[config.mk]
export PLATFORM = ihp-sg13g2
export DESIGN_NAME = pla_ibm_arbiter
export DESIGN_NICKNAME = d
export VERILOG_FILES = /design/src/rtl/pla_ibm_arbiter.sv
export SDC_FILE = /design/constraint.sdc
export NUM_CORES = 1
export LEC_CHECK = 0
export ABC_CLOCK_PERIOD_IN_PS = 2500
export CORE_MARGIN = 20
export CORE_UTILIZATION = 55
export DETAILED_ROUTE_END_ITERATION = 10
export DONT_BUFFER_PORTS = 1
export PLACE_DENSITY = 0.73
export REMOVE_ABC_BUFFERS = 1
export SLEW_MARGIN = 20
export SYNTH_ARGS = -nofsm -noshare
export SYNTH_HDL_FRONTEND = slang
export SYNTH_SLANG_ARGS = --single-unit
[constraint.sdc]
create_clock -name clk -period 2.5 [get_ports clk]
set_input_delay 0.375 -clock clk [delete_from_list [all_inputs] [get_ports clk]]
set_output_delay 0.375 -clock clk [all_outputs]
set_load 0.02 [all_outputs]
[src/rtl/pla_ibm_arbiter.sv]
// Round-robin issue controller sharing one pla__ibm decode array between NREQ
// requesters; results return in order through a 2-entry response buffer.
module pla_ibm_arbiter #(
  parameter int NREQ = 4,
  parameter int XW   = 48,
  parameter int ZW   = 17,
  parameter int IDW  = $clog2(NREQ)
) (
  input  logic               clk,
  input  logic               rst,
  input  logic [NREQ-1:0]    req_valid,
  input  logic [NREQ*XW-1:0] req_x,
  output logic [NREQ-1:0]    req_ready,
  output logic [XW-1:0]      pla_x,
  input  logic [ZW-1:0]      pla_z,
  output logic               rsp_valid,
  input  logic               rsp_ready,
  output logic [ZW-1:0]      rsp_z,
  output logic [IDW-1:0]     rsp_id,
  output logic               busy
);

  logic [IDW-1:0] ptr;
  logic [IDW-1:0] gnt_id;
  logic           gnt_found;
  logic           credit;
  logic           hs;
  logic           pop;
  logic [2:0]     occ;

  logic           s1_valid;
  logic [IDW-1:0] s1_id;

  logic [1:0]     cnt;
  logic           rd_ptr;
  logic           wr_ptr;
  logic [ZW-1:0]  buf_z  [2];
  logic [IDW-1:0] buf_id [2];

  assign rsp_valid = (cnt != 2'd0);
  assign pop       = rsp_valid & rsp_ready;
  assign rsp_z     = buf_z[rd_ptr];
  assign rsp_id    = buf_id[rd_ptr];
  assign busy      = s1_valid | rsp_valid;

  // Occupancy after this cycle's pop; a free slot must exist for every issue.
  assign occ    = {1'b0, cnt} + {2'b00, s1_valid} - {2'b00, pop};
  assign credit = !rst && (occ < 3'd2);

  // Grant stage: first valid requester after ptr, wrapping.
  always_comb begin
    logic [IDW:0] cand;
    cand      = '0;
    gnt_found = 1'b0;
    gnt_id    = '0;
    for (int k = 1; k <= NREQ; k++) begin
      cand = {1'b0, ptr} + (IDW+1)'(k);
      if (cand >= (IDW+1)'(NREQ))
        cand = cand - (IDW+1)'(NREQ);
      if (!gnt_found && req_valid[cand[IDW-1:0]]) begin
        gnt_found = 1'b1;
        gnt_id    = cand[IDW-1:0];
      end
    end
  end

  assign req_ready = (credit && gnt_found) ? (NREQ'(1) << gnt_id) : '0;
  assign hs        = |req_ready;

  always_ff @(posedge clk) begin
    if (rst) begin
      ptr       <= IDW'(NREQ - 1);
      s1_valid  <= 1'b0;
      s1_id     <= '0;
      pla_x     <= '0;
      cnt       <= 2'd0;
      rd_ptr    <= 1'b0;
      wr_ptr    <= 1'b0;
      buf_z[0]  <= '0;
      buf_z[1]  <= '0;
      buf_id[0] <= '0;
      buf_id[1] <= '0;
    end else begin
      // Issue stage S1: the winner's vector is sampled only here.
      s1_valid <= hs;
      if (hs) begin
        ptr   <= gnt_id;
        s1_id <= gnt_id;
        pla_x <= req_x[gnt_id*XW +: XW];
      end
      // Capture stage: PLA result of the S1 vector lands in the buffer.
      if (s1_valid) begin
        buf_z[wr_ptr]  <= pla_z;
        buf_id[wr_ptr] <= s1_id;
        wr_ptr         <= ~wr_ptr;
      end
      if (pop)
        rd_ptr <= ~rd_ptr;
      cnt <= cnt + {1'b0, s1_valid} - {1'b0, pop};
    end
  end

endmodule

==> flow_summary.toml, run 1 <==
[run_status]
outcome = "finished with violations"
violations = "fanout limit"

[critical_path]
critPathLaunchType = "flip-flop"
timing.reg2reg.setup_slack_ns = 0.77
regToRegEndpoint = "pla_x[18]$_SDFFE_PP0P_"
cp.arrival_ns = 1.55
r2r_start = "ptr[0]$_SDFFE_PP1P_"
crit_path_max_fanout = 7
cp.required_ns = 2.12
crit_path_end = "req_ready[1]"
crit_chain = "nand2b_1 > o21ai_1 > a21oi_1 > buf_1 > nor3_1 > buf_4"
crit_start = "ptr[0]$_SDFFE_PP1P_"
path_depth = 6
worst_path_largest_cell_delay_ns = 0.35
timing.critical_path.max_delay_family = "compound AO/OA/AOI/OAI gates"
reg2reg_depth = 9
crit_path_end_kind = "output pin"
critPathKind = "flip-flop to output pin"
slowest_stage = "a21oi_1"
path_buf_inv = 2

[floorplan]
ios = 289
core_area_sq_um = 17900
die_w_microns = 176
die_area_sq_um = 30800
taps = 0
row_count = 35
start_util_pct = 56.5
fp.dieH_microns = 176

[routing]
drcViolationCount = 0
routedWlPerCell_microns = 39.2
via_per_inst = 6.27
num_vias = 3402
drt_iter0_markers = 134
wl_microns = 21300
ant_nets = 0
drtPass1Iterations = 4

[worst_hold_path]
hp-class = "input pin to flip-flop"
hold-path-cell-count = 1
min_from = "rst"

[global_routing]
grt_max_degree = 81
grtUsageTotal_pct = 9.22
grt-ovfl-total = 0
grt_pass1_wl_microns = 30800
antenna_found_initial = 0
grt_pass1_vias = 3827

[cells_and_area]
final_cells = 543
final_cell_area_sq_um = 11000
synthToLayoutAreaGrowth_pct = 8.67
mostFrequentLayoutCells = "96 x dfrbpq_1, 96 x tiehi, 86 x mux2_1, 71 x nor2b_1, 48 x mux4_1"
final_util_pct = 61.4
drive_above_1_share_pct = 5.16
nets = 761
antennaDiodeCount = 0

[placement]
place_area_sq_um = 10600
port_buffers = 0
dpl.hpwl_microns = 18000
dp.cells = 526
place_ws_ns = 0.590
gp_congestion = 0.681

[sta]
tns_ns = 0
timing.final.ws_setup_ns = 0.579
drv_fanout = 1
grt_setup_unrepaired = "no"
slew_headroom_pct = 79.6
setup_viol = 0
max_freq_mhz = 520
holdWs_ns = 0.114
finClkSkew_ns = 0.00456
finalHoldViolCount = 0
tightest_slew_ns = 0.512
period_needed_ns = 1.92
report.final.slew_viol_count = 0
fin_crit_sh_pct = 76.9

[synthesis]
syn_area_sq_um = 10100
synth.distinct_cells = 29
syn_area_per_cell_sq_um = 23.5
synth_seq_cells = 96
yosysSeqAreaShare_pct = 46.5
synth_top_flop_cell = "dfrbpq_1"
synthCells = 430
yosys_warnings = 1

[clock_tree]
cts_buffers = 17
post-cts-setup-buffers = 0
cts_buffer_depth = 2
cts_root_buffer = "buf_4"
hold_buffers = 0
clkTransAtPathRegs_ns = 0.04
cts_tree = "built"
cts.repair.resized = 0
cts_sinks = 96
worstSkewPairLatency_ns = 0.33
htreeDepth = 4

[power_and_ir_drop]
total_power_mw = 4.19
power_leakage_nw = 495
power.density_nw_per_um2 = 381
ir_worst_vdd_uv = 6340

[run]
maxCapViolCount = 0
-- cell usage after synthesis (5+ instances only) --
cell / count / area share, %
dfrbpq_1: 96 / 47
mux2_1: 86 / 15
nor2b_1: 71 / 6.4
mux4_1: 48 / 18
inv_1: 22 / 1.2
a22oi_1: 19 / 2.0
buf_2: 13 / 1.2
buf_1: 12 / 0.86
nor2_1: 11 / 0.79
a21oi_1: 7 / 0.63
buf_16: 6 / 2.7
nor3_1: 6 / 0.54
buf_4: 5 / 0.72
nand2b_1: 5 / 0.45
-- sequential cells by signal, summed over array words and instances (netlist names), 2 cells and up, named ones only --
register,flops
pla_x,48
buf_z,34
buf_id,4
cnt,2
ptr,2
s1_id,2
-- worst min path at each step --
stage / endpoint / slack [ns]
after floorplan: s1_id[1]$_SDFFE_PP0P_ / 0.28
after CTS: buf_z[0][16]$_SDFFCE_PN0P_ / 0.14
after global placement: buf_z[0][13]$_SDFFCE_PN0P_ / 0.30
final: cnt[0]$_SDFF_PP0_ / 0.11
after detailed placement: buf_z[0][2]$_SDFFCE_PN0P_ / 0.31
after global routing: cnt[0]$_SDFF_PP0_ / 0.12
-- routing by layer --
layer | routed length [microns] | up-vias | global-route usage (%)
Metal4 | 341 | 0 | 0
Metal3 | 10200 | 50 | 15.3
Metal1 | - | 1802 | -
Metal2 | 10700 | 1550 | 22.3
Metal5 | 0 | - | 0
-- power breakdown --
part / switching, mW / internal, mW / total, mW
Clock: 0.361 / 0.482 / 0.844
Sequential: 0.199 / 2.35 / 2.55
Combinational: 0.278 / 0.519 / 0.798
Total: 0.838 / 3.35 / 4.19
-- cells by family (layout without fill, tap and decap cells) --
family | after synthesis | after routing | share of synthesized area [%]
AOI/OAI and AO/OA | 32 | 32 | 3.28
and+or+nand+nor | 105 | 105 | 9.35
DFF | 96 | 96 | 46.5
xor gates and xnor gates | 3 | 3 | 0.431
other | 1 | 96 | 0.0718
buffers and inverters | 59 | 77 | 6.85
muxes | 134 | 134 | 33.5
-- layout make-up --
| type | instances | area, sq um |
|---|---|---|
| clock buffers | 17 | 392 |
| repair buffers | 38 | 368 |
| inverters | 22 | 120 |
| tie cells | 96 | 697 |
| flip-flops and latches | 96 | 4700 |
| multi-input cells | 274 | 4710 |
| fillers | 893 | 6920 |
No activity file was read; power rests on OpenSTA's default activity.
==> inputs of run 2 (changes only) <==
Settings changed: ABC_CLOCK_PERIOD_IN_PS 2500 to 1800.
Clock period 2.5 ns to 1.8 ns, I/O delays scaled along.
==> flow_summary.toml, run 2 (same netlist as run 1, synthesis figures left out) <==
[run_status]
outcome = "finished with violations"
violations = "hold timing, fanout limit"

[sta]
finalHoldViolCount = 2
tightest_slew_ns = 0.471
setup_viol = 0
drv_fanout = 1
tns_ns = 0
period_needed_ns = 1.73
max_freq_mhz = 577
report.final.slew_viol_count = 0
slew_headroom_pct = 81.2
holdWs_ns = -0.00299
fin_crit_sh_pct = 96.3
finClkSkew_ns = 0.00455

[placement]
port_buffers = 0
dpl.hpwl_microns = 18300
dp.cells = 528
gp_congestion = 0.710

[global_routing]
grt_pass1_vias = 3765
grt_max_degree = 81
grt_pass1_wl_microns = 31000
grtUsageTotal_pct = 9.33
antenna_found_initial = 0
grt-ovfl-total = 0

[cells_and_area]
multi_input_area_sq_um = 4720
regMostFlops = "pla_x"
register_area_sq_um = 4700
final_cells = 549
mostFrequentLayoutCells = "96 x dfrbpq_1, 96 x tiehi, 86 x mux2_1, 71 x nor2b_1, 48 x mux4_1"
nFillCells = 858
drive_above_1_share_pct = 7.83
antennaDiodeCount = 0
final_util_pct = 62.6
nets = 767
synthToLayoutAreaGrowth_pct = 10.9
largest_reg_flops = 48
top_regs = "pla_x (48), buf_z (34), buf_id (4)"

[floorplan]
start_util_pct = 56.5
ios = 289
die_area_sq_um = 30800
taps = 0
die_w_microns = 176
fp.dieH_microns = 176
row_count = 35
core_area_sq_um = 17900

[power_and_ir_drop]
p_int_mw = 4.71
ir_worst_vdd_uv = 4910
p_seq_share_pct = 60.2
sw_frac_of_total_pct = 20.0
clkPwrFrac_pct = 20.0
comb_power_share_pct = 19.8
total_power_mw = 5.88
p_sw_mw = 1.18
power_leakage_nw = 492
power.density_nw_per_um2 = 525

[routing]
wl_microns = 21700
ant_nets = 0
drtPass1Iterations = 4
routedWlPerCell_microns = 39.5
via_per_inst = 6.17
num_vias = 3390
drt_iter0_markers = 192
drcViolationCount = 0

[critical_path]
critPathLaunchType = "flip-flop"
cp.arrival_ns = 1.46
cp.required_ns = 1.53
slowest_stage = "dfrbpq_1"
crit_path_max_fanout = 8
crit_top_cell = "buf_4"
path_buf_inv = 4
crit_chain = "nand2b_1 > o21ai_1 > a21oi_2 > buf_8 > buf_2 > buf_4 > nor3_1 > buf_4"
critPathKind = "flip-flop to output pin"
worst_path_largest_cell_delay_ns = 0.19
crit_path_end_kind = "output pin"
timing.critical_path.max_delay_family = "buffers and inverters"

[clock_tree]
cts_buffer_depth = 2
clkTransAtPathRegs_ns = 0.04
htreeDepth = 4
cts_root_buffer = "buf_4"
cts_buffers = 17
worstSkewPairLatency_ns = 0.34
cts_tree = "built"
cts_sinks = 96

[worst_hold_path]
hp-class = "input pin to flip-flop"

[run]
maxCapViolCount = 0
## run 2: area by class of cell
class                           count  area share (%)
Clock buffer                       17            3.49
Inverter                           22            1.07
Multi-Input combinational cell    274            42.0
Sequential cell                    96            41.9
Tie cell                           96            6.21
Timing Repair Buffer               44            5.26
## run 2: power by group through the flow
stage | clock network (mW) | logic, mW | registers, mW
after floorplan | 0 | 1.08 | 3.49
after CTS | 1.21 | 1.16 | 3.55
after detailed placement | 0 | 1.16 | 3.58
after global placement | 0 | 1.13 | 3.58
after global routing | 1.28 | 1.24 | 3.57
final | 1.18 | 1.17 | 3.54
## run 2: repair_timing
action / CTS / global route
setup endpoints to repair: 2 / 2
gates resized for setup: 3 / 2
pin swaps: 1 / 1
hold buffers: 0 / 1
hold endpoints to repair: 0 / 2
setup buffers: 1 / 2
## run 2: worst paths after layout
kind                                   start                          to  slack, ns  cells after the start
hold reg to reg   buf_z[0][14]$_SDFFCE_PN0P_  buf_z[0][14]$_SDFFCE_PN0P_       0.32                      2
hold / removal                           rst       s1_id[1]$_SDFFE_PP0P_     -0.003                      1
setup reg to reg         ptr[0]$_SDFFE_PP1P_      pla_x[14]$_SDFFE_PP0P_       0.21                     10
setup / recovery         ptr[0]$_SDFFE_PP1P_                req_ready[1]       0.07                      8
## run 2: worst reg2reg max path: cells and delay by family, from the launching register on
family | cells | stage delay (ns)
buffers and inverters | 5 | 0.51
AND/OR/NAND/NOR | 2 | 0.28
flip-flops | 1 | 0.20
AO/OA/AOI/OAI | 1 | 0.13
multiplexers | 2 | 0.35
## run 2: stage by stage
step                instance area (sq um)  hold WS (ns)  setup WS (ns)
CTS                                 11200        0.0193         0.0249
global route                        11200        0.0174        -0.0183
floorplan                           10200         0.281          -1.29
global placement                    10800         0.303          0.182
detailed placement                  10800         0.308          0.149
finish                              11200      -0.00299         0.0657
## run 2: layer usage
metal   vias to the layer above  wire, microns  track usage (%)
Metal5                        -              0                0
Metal4                        0            198                0
Metal3                       39          10200             15.2
Metal2                     1531          11300             23.0
Metal1                     1820              -                -
==> inputs of run 3 (changes only) <==
Settings changed: HOLD_SLACK_MARGIN set to 0.06.
==> flow_summary.toml, run 3 (same netlist as run 1, synthesis figures left out) <==
[floorplan]
ios = 289
die_area_sq_um = 30800
core_area_sq_um = 17900
start_util_pct = 56.5
taps = 0
fp.dieH_microns = 176
die_w_microns = 176
row_count = 35

[clock_tree]
htreeDepth = 4
cts_sinks = 96
cts_buffers = 17
cts_buffer_depth = 2
cts_tree = "built"
clkTransAtPathRegs_ns = 0.04
cts_root_buffer = "buf_4"
worstSkewPairLatency_ns = 0.33

[critical_path]
crit_path_end_kind = "output pin"
crit_chain = "nand2b_1 > o21ai_1 > a21oi_2 > buf_8 > buf_2 > buf_4 > nor3_1 > buf_4"
slowest_stage = "dfrbpq_1"
reg2reg_depth = 10
critPathLaunchType = "flip-flop"
critPathKind = "flip-flop to output pin"
timing.critical_path.max_delay_family = "buffers and inverters"
r2r_start = "ptr[0]$_SDFFE_PP1P_"
timing.reg2reg.setup_slack_ns = 0.22
path_buf_inv = 4
crit_path_max_fanout = 8
regToRegEndpoint = "pla_x[14]$_SDFFE_PP0P_"
worst_path_largest_cell_delay_ns = 0.19
crit_top_cell = "buf_4"
cp.required_ns = 1.53
cp.arrival_ns = 1.47

[sta]
finalHoldViolCount = 0
slew_headroom_pct = 81.2
max_freq_mhz = 576
fin_crit_sh_pct = 96.4
period_needed_ns = 1.74
holdWs_ns = 0.103
finClkSkew_ns = 0.00422
report.final.slew_viol_count = 0
tightest_slew_ns = 0.472
setup_viol = 0
drv_fanout = 1
tns_ns = 0

[cells_and_area]
mostFrequentLayoutCells = "96 x dfrbpq_1, 96 x tiehi, 86 x mux2_1, 71 x nor2b_1, 48 x mux4_1"
antennaDiodeCount = 0
drive_above_1_share_pct = 7.58
top_regs = "pla_x (48), buf_z (34), buf_id (4)"
regMostFlops = "pla_x"
synthToLayoutAreaGrowth_pct = 13.8
nets = 785
largest_reg_flops = 48
final_cells = 567

[global_routing]
grt_pass1_vias = 3849
grt_pass1_wl_microns = 31400
antenna_found_initial = 0
grtUsageTotal_pct = 9.42
grt_max_degree = 75
grt-ovfl-total = 0

[routing]
ant_nets = 0
routedWlPerCell_microns = 38.5
wl_metal3_microns = 10300
wl_microns = 21800
wl_metal2_microns = 11300
drcViolationCount = 0
drt_iter0_markers = 189
top_layer = "Metal4"
via_per_inst = 6.10
drtPass1Iterations = 4
wl_metal4_microns = 315
num_vias = 3456

[power_and_ir_drop]
total_power_mw = 5.91
power.density_nw_per_um2 = 513
p_sw_mw = 1.18
power_leakage_nw = 481
comb_power_share_pct = 20.2
ir_worst_vdd_uv = 4840
p_int_mw = 4.73
clkPwrFrac_pct = 19.8
p_seq_share_pct = 59.9
sw_frac_of_total_pct = 20.0

[worst_hold_path]
hp-class = "input pin to flip-flop"
min_to = "ptr[1]$_SDFFE_PP1P_"
hold-path-cell-count = 2
min_from = "rst"

[placement]
port_buffers = 0
gp_congestion = 0.710
dp.cells = 528
dpl.hpwl_microns = 18300

[run_status]
violations = "fanout limit"
outcome = "finished with violations"

[run]
maxCapViolCount = 0
-- run 3: how the worst max path moves through the flow --
stage	endpoint	cells past startpoint	startpoint	slack, ns
floorplan	req_ready[0]	4	rsp_ready	-1.29
global placement	pla_x[1]$_SDFFE_PP0P_	10	req_valid[3]	0.18
detailed placement	pla_x[14]$_SDFFE_PP0P_	10	req_valid[3]	0.15
CTS	req_ready[1]	8	ptr[0]$_SDFFE_PP1P_	0.02
global route	req_ready[0]	6	ptr[0]$_SDFFE_PP1P_	-0.02
finish	req_ready[1]	8	ptr[0]$_SDFFE_PP1P_	0.06
-- run 3: final cells by class --
class	count	area, sq um
Clock buffer	17	392
Fill cell	831	6400
Inverter	22	120
Multi-Input combinational cell	274	4720
Sequential cell	96	4700
Tie cell	96	697
Timing Repair Buffer	62	884
-- run 3: repair_timing --
item	4_1_cts	5_1_grt
setup buffers	1	2
setup endpoints to repair	2	2
gates resized for setup	3	2
hold buffers	18	1
hold endpoints to repair	40	1
pin swaps	1	1
-- run 3: power groups by stage --
| stage | clock (mW) | combinational [mW] | sequential, mW |
|---|---|---|---|
| 6_report | 1.17 | 1.19 | 3.54 |
| 3_3_place_gp | 0 | 1.13 | 3.58 |
| 5_1_grt | 1.28 | 1.27 | 3.57 |
| 4_1_cts | 1.21 | 1.19 | 3.55 |
| 2_1_floorplan | 0 | 1.08 | 3.49 |
| 3_5_place_dp | 0 | 1.16 | 3.58 |
-- run 3: layer usage --
| metal | global-route usage (%) | up-vias |
|---|---|---|
| Metal2 | 23.2 | 1552 |
| Metal5 | 0 | - |
| Metal1 | - | 1855 |
| Metal3 | 15.3 | 49 |
| Metal4 | 0 | 0 |
-- run 3: stage by stage --
stage / utilization (%) / instance area, sq um / setup slack, ns
finish: 64.3 / 11500 / 0.0640
global route: 64.3 / 11500 / -0.0183
CTS: 64.0 / 11500 / 0.0249
detailed placement: 60.1 / 10800 / 0.149
global placement: 60.1 / 10800 / 0.182
floorplan: - / 10200 / -1.29
